[config.mk]
export PLATFORM = ihp-sg13g2
export DESIGN_NAME = branch_resolve_ctrl
export DESIGN_NICKNAME = d
export VERILOG_FILES = /design/src/rtl/br_pkg.sv /design/src/rtl/br_cmp.sv /design/src/rtl/branch_resolve_ctrl.sv
export SDC_FILE = /design/constraint.sdc
export NUM_CORES = 1
export LEC_CHECK = 0
export BUFFER_PORTS_ARGS = -buffer_cell sg13g2_buf_2
export CAP_MARGIN = 20
export CORE_AREA = 24 24 246 249
export CTS_CLUSTER_DIAMETER = 60
export DETAILED_ROUTE_END_ITERATION = 16
export DIE_AREA = 0 0 270 273
export PLACE_DENSITY = 0.78
export SYNTH_ARGS = -nofsm -noshare
export SYNTH_HDL_FRONTEND = slang
export SYNTH_HIERARCHICAL = 1
export SYNTH_SLANG_ARGS = --single-unit
export TNS_END_PERCENT = 10
[constraint.sdc]
create_clock -name i_clk -period 3.2 [get_ports i_clk]
set_input_delay 0.32 -clock i_clk [delete_from_list [all_inputs] [get_ports i_clk]]
set_output_delay 0.32 -clock i_clk [all_outputs]
set_load 0.02 [all_outputs]
[src/rtl/br_pkg.sv]
// Shared encodings for the branch resolve block: op kinds, RV32I branch funct3
// values and the controller state enum.
package br_pkg;

    localparam logic [1:0] KIND_COND = 2'b00;
    localparam logic [1:0] KIND_JAL  = 2'b01;
    localparam logic [1:0] KIND_JALR = 2'b10;
    localparam logic [1:0] KIND_RSVD = 2'b11;

    localparam logic [2:0] F3_BEQ  = 3'b000;
    localparam logic [2:0] F3_BNE  = 3'b001;
    localparam logic [2:0] F3_BLT  = 3'b100;
    localparam logic [2:0] F3_BGE  = 3'b101;
    localparam logic [2:0] F3_BLTU = 3'b110;
    localparam logic [2:0] F3_BGEU = 3'b111;

    typedef enum logic [1:0] {
        ST_IDLE = 2'd0,
        ST_EVAL = 2'd1,
        ST_RESP = 2'd2
    } state_e;

endpackage

[src/rtl/br_cmp.sv]
// Operand comparator: equality plus signed/unsigned less-than.
module br_cmp (
    input  logic [31:0] i_rs1,
    input  logic [31:0] i_rs2,
    input  logic        i_unsigned,
    output logic        o_equal,
    output logic        o_less
);

    assign o_equal = (i_rs1 == i_rs2);
    assign o_less  = i_unsigned ? (i_rs1 < i_rs2)
                                : ($signed(i_rs1) < $signed(i_rs2));

endmodule

[src/rtl/branch_resolve_ctrl.sv]
// Resolves one control-transfer op at a time: latch, evaluate for one cycle,
// then hold the next-PC result until fetch takes it.
//
// state   | meaning
// IDLE    | ready for a new op
// EVAL    | comparing latched operands, computing target
// RESP    | result presented, waiting for i_redir_ready
module branch_resolve_ctrl
    import br_pkg::*;
#(
    parameter int CNT_W = 16
) (
    input  logic             i_clk,
    input  logic             i_reset,
    input  logic             i_br_valid,
    output logic             o_br_ready,
    input  logic [1:0]       i_kind,
    input  logic [2:0]       i_funct3,
    input  logic [31:0]      i_pc,
    input  logic [31:0]      i_imm,
    input  logic [31:0]      i_rs1Data,
    input  logic [31:0]      i_rs2Data,
    input  logic             i_kill,
    output logic             o_redir_valid,
    input  logic             i_redir_ready,
    output logic [31:0]      o_redir_pc,
    output logic             o_taken,
    output logic             o_misalign,
    output logic [CNT_W-1:0] o_taken_cnt
);

    localparam logic [CNT_W-1:0] CNT_MAX = {CNT_W{1'b1}};

    state_e           state_q;
    logic [1:0]       kind_q;
    logic [2:0]       funct3_q;
    logic [31:0]      pc_q, imm_q, rs1_q, rs2_q;
    logic [31:0]      redir_pc_q;
    logic             taken_q, misalign_q;
    logic [CNT_W-1:0] cnt_q;

    logic        equal, less;
    logic        cond_taken, taken_d, misalign_d;
    logic [31:0] target, redir_pc_d;

    br_cmp u_cmp (
        .i_rs1      (rs1_q),
        .i_rs2      (rs2_q),
        .i_unsigned (funct3_q[1]),
        .o_equal    (equal),
        .o_less     (less)
    );

    always_comb begin
        cond_taken = 1'b0;
        case (funct3_q)
            F3_BEQ:          cond_taken = equal;
            F3_BNE:          cond_taken = ~equal;
            F3_BLT, F3_BLTU: cond_taken = less;
            F3_BGE, F3_BGEU: cond_taken = ~less;
            default:         cond_taken = 1'b0;
        endcase
        taken_d    = (kind_q == KIND_JAL) || (kind_q == KIND_JALR) || cond_taken;
        target     = (kind_q == KIND_JALR) ? ((rs1_q + imm_q) & ~32'h1) : (pc_q + imm_q);
        redir_pc_d = taken_d ? target : (pc_q + 32'd4);
        misalign_d = taken_d & target[1];
    end

    always_ff @(posedge i_clk) begin
        if (i_reset) begin
            state_q    <= ST_IDLE;
            kind_q     <= '0;
            funct3_q   <= '0;
            pc_q       <= '0;
            imm_q      <= '0;
            rs1_q      <= '0;
            rs2_q      <= '0;
            redir_pc_q <= '0;
            taken_q    <= 1'b0;
            misalign_q <= 1'b0;
            cnt_q      <= '0;
        end else if (i_kill) begin
            state_q    <= ST_IDLE;
            taken_q    <= 1'b0;
            misalign_q <= 1'b0;
        end else begin
            case (state_q)
                ST_IDLE: if (i_br_valid) begin
                    kind_q   <= i_kind;
                    funct3_q <= i_funct3;
                    pc_q     <= i_pc;
                    imm_q    <= i_imm;
                    rs1_q    <= i_rs1Data;
                    rs2_q    <= i_rs2Data;
                    state_q  <= ST_EVAL;
                end
                ST_EVAL: begin
                    redir_pc_q <= redir_pc_d;
                    taken_q    <= taken_d;
                    misalign_q <= misalign_d;
                    state_q    <= ST_RESP;
                end
                ST_RESP: if (i_redir_ready) begin
                    if (taken_q && !misalign_q && cnt_q != CNT_MAX)
                        cnt_q <= cnt_q + 1'b1;
                    taken_q    <= 1'b0;
                    misalign_q <= 1'b0;
                    state_q    <= ST_IDLE;
                end
                default: state_q <= ST_IDLE;
            endcase
        end
    end

    assign o_br_ready    = (state_q == ST_IDLE) & ~i_kill;
    assign o_redir_valid = (state_q == ST_RESP);
    assign o_redir_pc    = redir_pc_q;
    assign o_taken       = taken_q;
    assign o_misalign    = misalign_q;
    assign o_taken_cnt   = cnt_q;

endmodule

After elaboration in Yosys (flattened, before gate mapping)
Cells that the tools add are included.
{"block": "totals", "inputBits": 138, "output_inout_bits": 52, "wordCells": 61, "ff_bits": 185}
{"block": "classes", "n_addsub": 4, "order_cmp": 2, "muxes": 10, "n_bitwise": 5, "reduce_logical": 16, "eq_ne": 13}
{"cell": "adder 32 bit", "n": 2}
{"cell": "less-than comparator 32 bit", "n": 2}
{"cell": "two-way mux 32 bit", "n": 2}
{"cell": "adder 32 x 3 -> 32 bit (second input constant)", "n": 1}
{"cell": "equality test 32 bit", "n": 1}
{"cell": "adder 16 x 1 -> 16 bit (second input constant)", "n": 1}
{"cell": "inequality test 16 bit (second input constant)", "n": 1}
{"cell": "equality test 3 bit (second input constant)", "n": 4}
{"cell": "one-hot mux 2 bit (3 select lines)", "n": 1}
{"cell": "AND reduction 2 bit", "n": 3}
{"cell": "OR reduction 2 bit", "n": 3}
{"cell": "equality test 2 x 1 -> 1 bit (second input constant)", "n": 2}
{"cell": "equality test 2 bit (second input constant)", "n": 2}
{"cell": "two-way mux 2 bit", "n": 2}
{"cell": "one-hot mux 1 bit (2 select lines)", "n": 2}
{"cell": "one-hot mux 1 bit (4 select lines)", "n": 1}
{"cell": "AND reduction 4 bit", "n": 1}
{"cell": "equality test 3 x 1 -> 1 bit (second input constant)", "n": 1}
{"cell": "logical NOT 3 bit", "n": 1}
{"cell": "NOT 1 bit", "n": 3}
{"cell": "AND reduction 3 bit", "n": 1}
{"cell": "AND 1 bit", "n": 2}
{"cell": "logical AND 1 bit", "n": 2}
{"cell": "logical NOT 2 bit", "n": 1}
{"cell": "6 further kinds", "n": 8}

Longest topological paths before layout
Gate-level depths: netlist (run 1).
{"block": "depth", "word_depth": 7, "mapped_depth": 17, "mapped_depth_nobuf": 16}

By module
Netlist (run 1), hierarchy kept.
{"module": "branch_resolve_ctrl", "cells_each": 1601, "n_inst": 1, "area_per_inst_um2": 22243.7, "seq_area_each_um2": 9062.9}
{"module": "br_cmp", "cells_each": 220, "n_inst": 1, "area_per_inst_um2": 2171.8, "seq_area_each_um2": 0.0}

Least setup slack after synthesis (run 1)
Ideal clock, no wire load.
{"block": "synth_path", "path_kind": "flip-flop to flip-flop", "from": "reg pc_q[1]", "to": "reg redir_pc_q[31], in the netlist o_redir_pc[31]", "synth_period_minus_slack_ns": 2.316, "path_stages_with_launch": 17, "path_slack_ns": 0.884, "path_buffers": 2, "t_arrival_ns": 2.192, "cell_sequence": "dfrbpq_1 -> buf_16 -> a22oi_1 -> o21ai_1 -> a21o_1 -> a221oi_1 -> buf_2 -> a21oi_2 -> a221oi_1 -> nor3_2 -> o21ai_1 -> nand3_1 -> a21o_2 -> o21ai_1 -> or3_1 -> nand4_1 -> or4_1"}
{"block": "synth_between", "elab_chain_len": 3, "elab_cells_between_ends": 4, "cone_classes": "add/sub: 2; mux: 2"}
{"item": "start, declared", "line_no": "branch_resolve_ctrl.sv:37", "rtl": "logic [31:0] pc_q, imm_q, rs1_q, rs2_q;"}
{"item": "start signal, assigned", "line_no": "branch_resolve_ctrl.sv:91", "rtl": "pc_q <= i_pc;"}
{"item": "adder 32 bit", "line_no": "branch_resolve_ctrl.sv:64", "rtl": "target = (kind_q == KIND_JALR) ? ((rs1_q + imm_q) & ~32'h1) : (pc_q + imm_q);"}
{"item": "two-way mux 32 bit", "line_no": "branch_resolve_ctrl.sv:64"}
{"item": "two-way mux 32 bit *", "line_no": "branch_resolve_ctrl.sv:65", "rtl": "redir_pc_d = taken_d ? target : (pc_q + 32'd4);"}
{"item": "end signal, assigned", "line_no": "branch_resolve_ctrl.sv:98", "rtl": "redir_pc_q <= redir_pc_d;"}
{"item": "end, declared", "line_no": "branch_resolve_ctrl.sv:38", "rtl": "logic [31:0] redir_pc_q;"}
Every way passes the cells marked *; elsewhere a longest branch is shown, timed or not.
A chain may end at the register's enable or synchronous reset.

Final worst setup path (run 1)
Same ends and word-level chain as after synthesis.

==> out/qor.txt, run 1 <==
CTS Hold Bufs - 0
Startpoint Class - register
Filler instances - 2764
Number of global-route vias before repair - 13200
Critical path data required time - 3.46 ns
Boundary Pins - 190
Critical Setup Path Class - reg -> reg
Die H - 273 µm
Worst-skew pair later-pin latency - 0.38 ns
Pin count of the biggest net entering global routing - 17
Detailed Route Iter0 Violations - 817
GRT Total Usage - 10.3%
Final Hold Vio Count - 0
Skew final - 0.0158 ns
Total CTS buffers - 49
Share of post-route cells with drive strength above 1 - 11.3%
Nets - 2371
CTS tree - done
Most frequent CP cell - o21ai_1
Crit path time final - 2.83 ns
First-pass GRT wire length - 89.0 mm
Crit Path Max Fanout - 8
#FFs+latches synth - 185
Ordered list of cells on the worst path - a22oi_1 -> o21ai_1 -> a21o_1 -> a221oi_1 -> a21oi_2 -> a221oi_1 -> nor3_2 -> o21ai_1 -> nand3_1 -> a21o_2 -> o21ai_1 -> or3_1 -> nand4_1 -> or4_1
Area growth, synth to finish - 17.1%
Max Fclk - 354 MHz
Most frequent cells in the layout - 374 x nand2_1, 229 x a21oi_1, 190 x buf_2, 185 x dfrbpq_1, 185 x tiehi
CP top delay family - compound AO/OA/AOI/OAI gates
Full die area - 0.0737 mm²
Leakage power - 1.37 µW
Max-slew violation count - 0
Crit-path slowest cell - a221oi_1
Diodes inserted - 0
CP endpoint kind - register
Max cap viols - 0
Vias per cell - 5.98
Final hold slack - 0.0968 ns
Flop-to-flop setup slack - 0.37 ns
PortBufs - 189
Pins over their fanout limit - 1
Worst slew pin tran - 0.462 ns
Drt wl/cell - 26.0 µm
Post-Route WL - 58.1 mm
Commonest non-fill, non-tap cell in the layout - nand2_1
CP arrival - 3.09 ns
Residual DRC - 0
Synth Instances - 1821
GRT Residual Overflow - 0
Post-Syn Area - 0.0244 mm²
CTS H-Tree Depth - 5
Ys Warns - 4
Initial antenna violation count - 0
Crit path largest cell delay - 0.34 ns
Reg area - 0.00906 mm²
Register area share after synthesis - 37.1%
Via count - 13400
Status - finished, violations left
Clock buffer depth - 3
Clock root buffer - buf_8
Final TNS setup - 0 ns
Failing checks - max-fanout violations
Final Wtd Congestion - 0.535
Drt first pass iters - 7
Period utilisation layout - 88.3%
HP Class - in -> reg
Relative slew slack - 81.6%
Ys flop type - dfrbpq_1
Synth cell types - 40
Initial core utilization - 50.2%
Multi-input logic area - 0.0136 mm²
Syn_area_per_cell - 13.4 µm²
DP HPWL - 47.9 mm
Die Wd - 270 µm
Clock sinks - 185
Setup Buffers After CTS - 0
Clk slew on worst S/H paths - 0.03 ns
CP bufs+invs - 0
CTS resizes - 0
Core area - 0.0486 mm²
Post-route ant nets - 0
Row Count - 58
PwrDens - 217 mW/mm²
Tap cells - 0
Worst vdd ir - 3530 µV
Setup violations, final - 0
RSZ-0062 raised after global routing - false
synthesized netlist by cell type (31+ instances only):
cell type / instances / area [µm²]
a221oi_1: 33 / 479
and2_1: 32 / 290
nand3_1: 47 / 426
a21oi_1: 229 / 2080
nor2b_1: 36 / 327
buf_1: 127 / 922
nor2_1: 140 / 1020
nor3_1: 38 / 345
nand2b_1: 48 / 435
xnor2_1: 98 / 1420
o21ai_1: 103 / 934
nand2_1: 374 / 2710
a21o_1: 31 / 394
inv_1: 59 / 321
xor2_1: 64 / 929
dfrbpq_1: 185 / 9060
worst paths after layout:
| check | start | cells after the start | end |
|---|---|---|---|
| min | i_reset | 2 | pc_q[24] |
| max reg2reg | pc_q[1] | 14 | o_redir_pc[31] |
| min reg2reg | o_redir_pc[22] | 2 | o_redir_pc[22] |
| max | pc_q[1] | 14 | o_redir_pc[31] |
metrics by stage:
stage	setup slack, ns	power (µW)	utilization, %	cells	area [µm²]
after CTS	0.423	6210	58.8	2238	28600
after global placement	0.552	3940	55.6	2182	27000
after floorplan	0.884	3760	-	2005	25800
after global routing	0.0514	6400	58.8	2238	28600
final	0.374	6190	58.8	2238	28600
after detailed placement	0.449	3960	55.6	2182	27000
final cells by class:
| type | count | area share (%) |
|---|---|---|
| clock buffer | 49 | 5.26 |
| inverter | 59 | 1.12 |
| tie | 185 | 4.70 |
| timing repair buffer | 330 | 9.58 |
| sequential | 185 | 31.7 |
| clock inverter | 7 | 0.133 |
| multi-input combinational | 1423 | 47.5 |
flip-flops by register name (all words and copies together), names as in the netlist:
| register | count |
|---|---|
| pc_q | 32 |
| funct3_q | 3 |
| rs1_q | 32 |
| state_q | 2 |
| o_taken_cnt | 16 |
| o_taken | 1 |
| rs2_q | 32 |
| imm_q | 32 |
| kind_q | 2 |
| o_misalign | 1 |
| o_redir_pc | 32 |
metal layers:
metal | routed length, µm | GRT usage [%] | vias to the layer above
Metal3 | 27100 | 17.3 | 486
Metal1 | - | - | 6885
Metal4 | 2960 | 0.408 | 2
Metal2 | 28100 | 24.2 | 6008
Metal5 | 15 | 0 | -
report_power, final:
group	total (µW)	switching, µW	internal, µW
sequential	3320	83.4	3240
clock	2250	754	1490
combinational	628	376	252
total	6190	1210	4980
cell families after synthesis:
group                  count (synthesis)  synth area share, %
AND/OR/NAND/NOR                      834                 28.5
AO/OA/AOI/OAI                        423                 17.1
buffers and inverters                212                 7.23
flip-flops                           185                 37.1
XOR/XNOR                             162                 9.63
multiplexers                           4                0.379
other                                  1               0.0297
Power figures use the tool's default switching activity.
==> inputs of run 2 (changes only) <==
--- a/config.mk
+++ b/config.mk
@@ -11,9 +11,8 @@
 export CTS_CLUSTER_DIAMETER = 60
 export DETAILED_ROUTE_END_ITERATION = 16
 export DIE_AREA = 0 0 270 273
-export PLACE_DENSITY = 0.78
+export PLACE_DENSITY = 0.77
 export SYNTH_ARGS = -nofsm -noshare
 export SYNTH_HDL_FRONTEND = slang
-export SYNTH_HIERARCHICAL = 1
 export SYNTH_SLANG_ARGS = --single-unit
 export TNS_END_PERCENT = 10
==> run 2 against run 1 <==
Clock power is essentially flat. Non-clock buffer count shrank 6. First-iteration DRC count shrank 8.7%. The flow still finishes with violations (max-fanout violations). Sequential power is essentially flat. Synthesized cell count grew 1.6%. Largest cell class unchanged. Critical path type unchanged.
==> out/qor.txt, run 2 <==
Status - finished, violations left
Failing checks - max-fanout violations
Post-route ant nets - 0
Via count - 13000
Flop-to-flop setup slack - 0.29 ns
Setup Buffers After CTS - 0
Vias per cell - 5.92
DP HPWL - 45.5 mm
Setup violations, final - 0
Most frequent CP cell - nand4_1
Crit path to - o_redir_pc[31]
Crit path depth - 13
Period utilisation layout - 91.0%
Core area - 0.0486 mm²
Detailed Route Iter0 Violations - 746
HP Class - in -> reg
Commonest non-fill, non-tap cell in the layout - nand2_1
Critical path data required time - 3.44 ns
Most frequent cell after synthesis - nand2_1
DP Worst Slack - 0.379 ns
CTS tree - done
Register area share after synthesis - 37.4%
Row Count - 58
Setup ws final - 0.289 ns
Initial core utilization - 49.9%
Crit path time final - 2.91 ns
CP bufs+invs - 0
First-pass GRT wire length - 85.7 mm
Final hold slack - 0.106 ns
Drt wl/cell - 25.4 µm
Nets - 2333
Crit-path slowest cell - and4_1
Most frequent cells in the layout - 370 x nand2_1, 219 x a21oi_1, 189 x buf_2, 185 x dfrbpq_1, 185 x tiehi
Post-Route WL - 55.8 mm
GRT Residual Overflow - 0
Boundary Pins - 190
Max Fclk - 344 MHz
Worst vdd ir - 5220 µV
Skew final - 0.00726 ns
Full die area - 0.0737 mm²
Residual DRC - 0
Die Wd - 270 µm
Clk slew on worst S/H paths - 0.03 ns
Total CTS buffers - 49
Leakage power - 1.40 µW
Synth Instances - 1851
CTS H-Tree Depth - 5
Final Wtd Congestion - 0.540
Number of global-route vias before repair - 12900
Max cap viols - 0
Ys flop type - dfrbpq_1
Syn_area_per_cell - 13.1 µm²
Pins over their fanout limit - 1
Final TNS setup - 0 ns
Synth cell types - 32
Crit Path Max Fanout - 8
Top-area cell type share of the netlist area - 37.4%
Area growth, synth to finish - 16.0%
Critical path origin - pc_q[5]
Worst slew pin tran - 0.492 ns
FF-to-FF End - o_redir_pc[31]
Cells taking the most area after synthesis - dfrbpq_1 37%, nand2_1 11%, a21oi_1 8.2%
#FFs+latches synth - 185
Reg-to-reg critical path startpoint - pc_q[5]
Yosys top cell by area - dfrbpq_1
GRT Total Usage - 9.88%
Synth cell count leaders - 370 x nand2_1, 219 x a21oi_1, 188 x buf_1, 185 x dfrbpq_1, 131 x nor2_1
R2R cell count - 13
Tap cells - 0
Diodes inserted - 0
CP top delay family - simple AND/OR/NAND/NOR gates
Die H - 273 µm
Ordered list of cells on the worst path - nand4_1 -> nor4_2 -> and4_1 -> nand4_1 -> nor4_2 -> nand4_1 -> nor3_2 -> and4_1 -> nand4_1 -> xor2_1 -> o21ai_1 -> a221oi_1 -> nor3_2
PortBufs - 189
Crit path largest cell delay - 0.30 ns
Startpoint Class - register
Clock root buffer - buf_8
CTS resizes - 0
Post-Syn Area - 0.0243 mm²
CTS Hold Bufs - 0
Max-slew violation count - 0
Worst-skew pair later-pin latency - 0.38 ns
Clock sinks - 185
Ys Warns - 1
Drt first pass iters - 5
Pin count of the biggest net entering global routing - 17
Clock buffer depth - 3
Initial antenna violation count - 0
Final Hold Vio Count - 0
Relative slew slack - 80.4%
RSZ-0062 raised after global routing - false
CP arrival - 3.15 ns
CP endpoint kind - register
Filler instances - 2759
Critical Setup Path Class - reg -> reg
PwrDens - 221 mW/mm²
Share of post-route cells with drive strength above 1 - 11.0%
-- run 2: worst reg2reg max path, stage delays in order, from the launching register on --
cell and delay [ns]:
dfrbpq_1 0.27, nand4_1 0.29, nor4_2 0.18, and4_1 0.25, nand4_1 0.25, nor4_2 0.23, nand4_1 0.27, nor3_2 0.20
and4_1 0.30, nand4_1 0.16, xor2_1 0.13, o21ai_1 0.11, a221oi_1 0.07, nor3_2 0.08
-- run 2: where the power goes --
group	internal, µW	switching (µW)	total, µW
registers	3230	79.3	3310
logic	265	374	640
clock network	1490	766	2260
-- run 2: area by class of cell --
| type | count | area [µm²] | area share (%) |
|---|---|---|---|
| Sequential cell | 185 | 9060 | 32.2 |
| Multi-Input combinational cell | 1392 | 13200 | 46.8 |
| Tie cell | 185 | 1340 | 4.77 |
| Clock buffer | 49 | 1500 | 5.35 |
| Timing Repair Buffer | 324 | 2690 | 9.58 |
| Inverter | 58 | 316 | 1.12 |
| Clock inverter | 7 | 38.1 | 0.135 |
-- run 2: worst min path at each step --
stage | cells past startpoint | to | slack (ns) | startpoint
floorplan | 2 | rs2_q[1] | 0.28 | rs2_q[1]
global placement | 2 | o_redir_pc[24] | 0.27 | o_redir_pc[24]
detailed placement | 2 | o_redir_pc[12] | 0.28 | o_redir_pc[12]
CTS | 2 | imm_q[10] | 0.08 | i_reset
global route | 2 | imm_q[10] | 0.08 | i_reset
finish | 2 | imm_q[10] | 0.11 | i_reset
-- run 2: cells by family after synthesis --
| family | count (synthesis) | synth area share (%) |
|---|---|---|
| flip-flops | 185 | 37.4 |
| XOR/XNOR | 138 | 8.26 |
| buffers and inverters | 273 | 8.28 |
| AO/OA/AOI/OAI | 404 | 16.3 |
| other | 1 | 0.0299 |
| multiplexers | 15 | 1.12 |
| AND/OR/NAND/NOR | 835 | 28.6 |
-- run 2: per-stage QoR --
step                std cells  util, %  instance area [µm²]  total power [µW]
floorplan                2035        -                25600              3780
finish                   2200     57.9                28100              6210
global route             2200     57.9                28100              6410
CTS                      2200     57.9                28100              6220
global placement         2144     54.7                26600              3950
detailed placement       2144     54.7                26600              3970
-- run 2: per-layer routing --
metal | part of all wire (%) | vias to the layer above | wire [µm] | global-route usage (%)
Metal5 | 0.018 | - | 10 | 0
Metal3 | 46 | 449 | 25800 | 16.2
Metal4 | 4.5 | 2 | 2530 | 0.266
Metal2 | 49 | 5812 | 27500 | 23.9
Metal1 | - | 6755 | - | -
==> inputs of run 3 (changes only) <==
==> constraint.sdc (replaced) <==
create_clock -name i_clk -period 3.6 [get_ports i_clk]
set_input_delay 0.36 -clock i_clk [delete_from_list [all_inputs] [get_ports i_clk]]
set_output_delay 0.36 -clock i_clk [all_outputs]
set_load 0.02 [all_outputs]
==> run 3 against run 2 <==
The flow still finishes with violations (max-fanout violations). Sequential power shrank 11%. First-iteration DRC count increased by 13%. Via count shrank 1.3%. Clock power is 11% lower. Global-route usage hardly changed. Utilization fell by 0.14 points. Clock-buffer cell count is the same. Non-clock buffer count decreased by 10. Routed wire length fell by 0.68%. Power is 11% lower. Sequential share of layout area is 0.079 points higher. Critical path type unchanged.
==> out/qor.txt, run 3 (synthesis results as in run 2) <==
Multi-input logic area - 0.0132 mm²
Area of placed instances - 0.0265 mm²
Pins over their fanout limit - 1
Row Count - 58
Pin count of the biggest net entering global routing - 17
Cell Int Power - 4430 µW
Max Fclk - 336 MHz
Reg area - 0.00906 mm²
Worst-skew pair later-pin latency - 0.38 ns
Clk slew on worst S/H paths - 0.03 ns
Max cap viols - 0
PwrDens - 197 mW/mm²
Core area - 0.0486 mm²
Failing checks - max-fanout violations
Startpoint Class - register
Worst slew pin tran - 0.510 ns
Tap cells - 0
Initial antenna violation count - 0
Hold Path Stages - 3
CTS resizes - 0
Combinational power share - 10.2%
Filler instances - 2757
Crit-path slowest cell - nand4_1
Reg-to-reg critical path startpoint - pc_q[5]
Clock root buffer - buf_8
Sw frac - 19.6%
Switching power - 1080 µW
DP Worst Slack - 0.686 ns
Setup Buffers After CTS - 0
CTS H-Tree Depth - 5
Setup ws final - 0.620 ns
First-pass GRT wire length - 85.0 mm
Crit path time final - 2.98 ns
Drt first pass iters - 5
Nets - 2323
Area growth, synth to finish - 15.7%
Hold_sp - i_imm[20]
Commonest non-fill, non-tap cell in the layout - nand2_1
Crit Path Max Fanout - 8
Critical Setup Path Class - reg -> reg
CP arrival - 3.23 ns
CTS Hold Bufs - 0
HP Class - in -> reg
Final Util - 57.7%
Period utilisation layout - 82.8%
Reg power frac - 53.4%
Initial core utilization - 49.9%
Total Power - 5520 µW
Die Wd - 270 µm
Most frequent cells in the layout - 370 x nand2_1, 219 x a21oi_1, 191 x buf_2, 185 x dfrbpq_1, 185 x tiehi
Post-Route WL - 55.4 mm
Critical path data required time - 3.85 ns
Flop-to-flop setup slack - 0.62 ns
Final Hold Vio Count - 0
CP top delay family - simple AND/OR/NAND/NOR gates
Via count - 12800
Diodes inserted - 0
Setup violations, final - 0
Total CTS buffers - 49
Status - finished, violations left
Clock sinks - 185
Worst vdd ir - 5740 µV
Share of post-route cells with drive strength above 1 - 11.1%
Worst Hold End - imm_q[20]
Max-slew violation count - 0
Skew final - 0.00652 ns
Finished Cell Area - 0.0281 mm²
Leakage power - 1.40 µW
Relative slew slack - 79.7%
FF-to-FF End - o_redir_pc[31]
CP bufs+invs - 0
Most frequent CP cell - nand4_1
Boundary Pins - 190
Post-route ant nets - 0
Clock buffer depth - 3
RSZ-0062 raised after global routing - false
GRT Total Usage - 9.83%
DP HPWL - 45.3 mm
Crit path largest cell delay - 0.29 ns
Ordered list of cells on the worst path - nand4_1 -> nor4_2 -> and4_1 -> nand4_1 -> nor4_2 -> nand4_1 -> nor3_2 -> and4_1 -> nand4_1 -> xor2_1 -> o21ai_1 -> a221oi_1 -> nor3_2
Final Wtd Congestion - 0.536
Clock share of power - 36.4%
CTS tree - done
Drt wl/cell - 25.3 µm
Final TNS setup - 0 ns
PortBufs - 189
R2R cell count - 13
Residual DRC - 0
GRT Residual Overflow - 0
Detailed Route Iter0 Violations - 840
Full die area - 0.0737 mm²
Vias per cell - 5.86
Die H - 273 µm
Number of global-route vias before repair - 12800
CP endpoint kind - register
[run 3: area by class of cell]
cell class              count  share of cell area, %
clock inverters             7                  0.136
multi-input cells        1392                   46.9
repair buffers            314                   9.35
tie cells                 185                   4.78
flip-flops and latches    185                   32.3
inverters                  58                   1.12
clock buffers              49                   5.36
[run 3: metrics by stage]
step	hold slack, ns	std cells
4_1_cts	0.122	2190
3_3_place_gp	0.273	2134
6_report	0.154	2190
3_5_place_dp	0.277	2134
5_1_grt	0.119	2190
2_1_floorplan	0.283	2035
[run 3: worst max-delay path by stage]
stage | slack [ns] | from | endpoint | cells past startpoint
6_report | 0.62 | pc_q[5] | o_redir_pc[31] | 13
5_1_grt | 0.35 | rs1_q[25] | o_redir_pc[14] | 16
4_1_cts | 0.68 | rs1_q[25] | o_redir_pc[30] | 16
3_5_place_dp | 0.69 | rs1_q[25] | o_redir_pc[30] | 16
3_3_place_gp | 0.75 | pc_q[5] | o_redir_pc[31] | 13
2_1_floorplan | 1.08 | pc_q[5] | o_redir_pc[31] | 18
[run 3: worst reg2reg max path: stages, from the launching register on]
cell and delay, ns:
dfrbpq_1 0.27, nand4_1 0.29, nor4_2 0.29, and4_1 0.27, nand4_1 0.24, nor4_2 0.23, nand4_1 0.27, nor3_2 0.18
and4_1 0.27, nand4_1 0.17, xor2_1 0.13, o21ai_1 0.10, a221oi_1 0.06, nor3_2 0.08
[run 3: power groups by stage]
stage	Combinational (µW)	Clock [µW]	Sequential (µW)
after floorplan	443	0	2910
after global placement	539	0	2960
after detailed placement	552	0	2970
after CTS	556	2020	2940
after global routing	627	2120	2950
final	564	2010	2940
[run 3: per-layer routing]
layer	track usage [%]	wire length (µm)	part of all wire (%)
Metal2	23.6	27400	49
Metal3	16.3	25500	46
Metal4	0.290	2420	4.4
Metal5	0	82	0.15
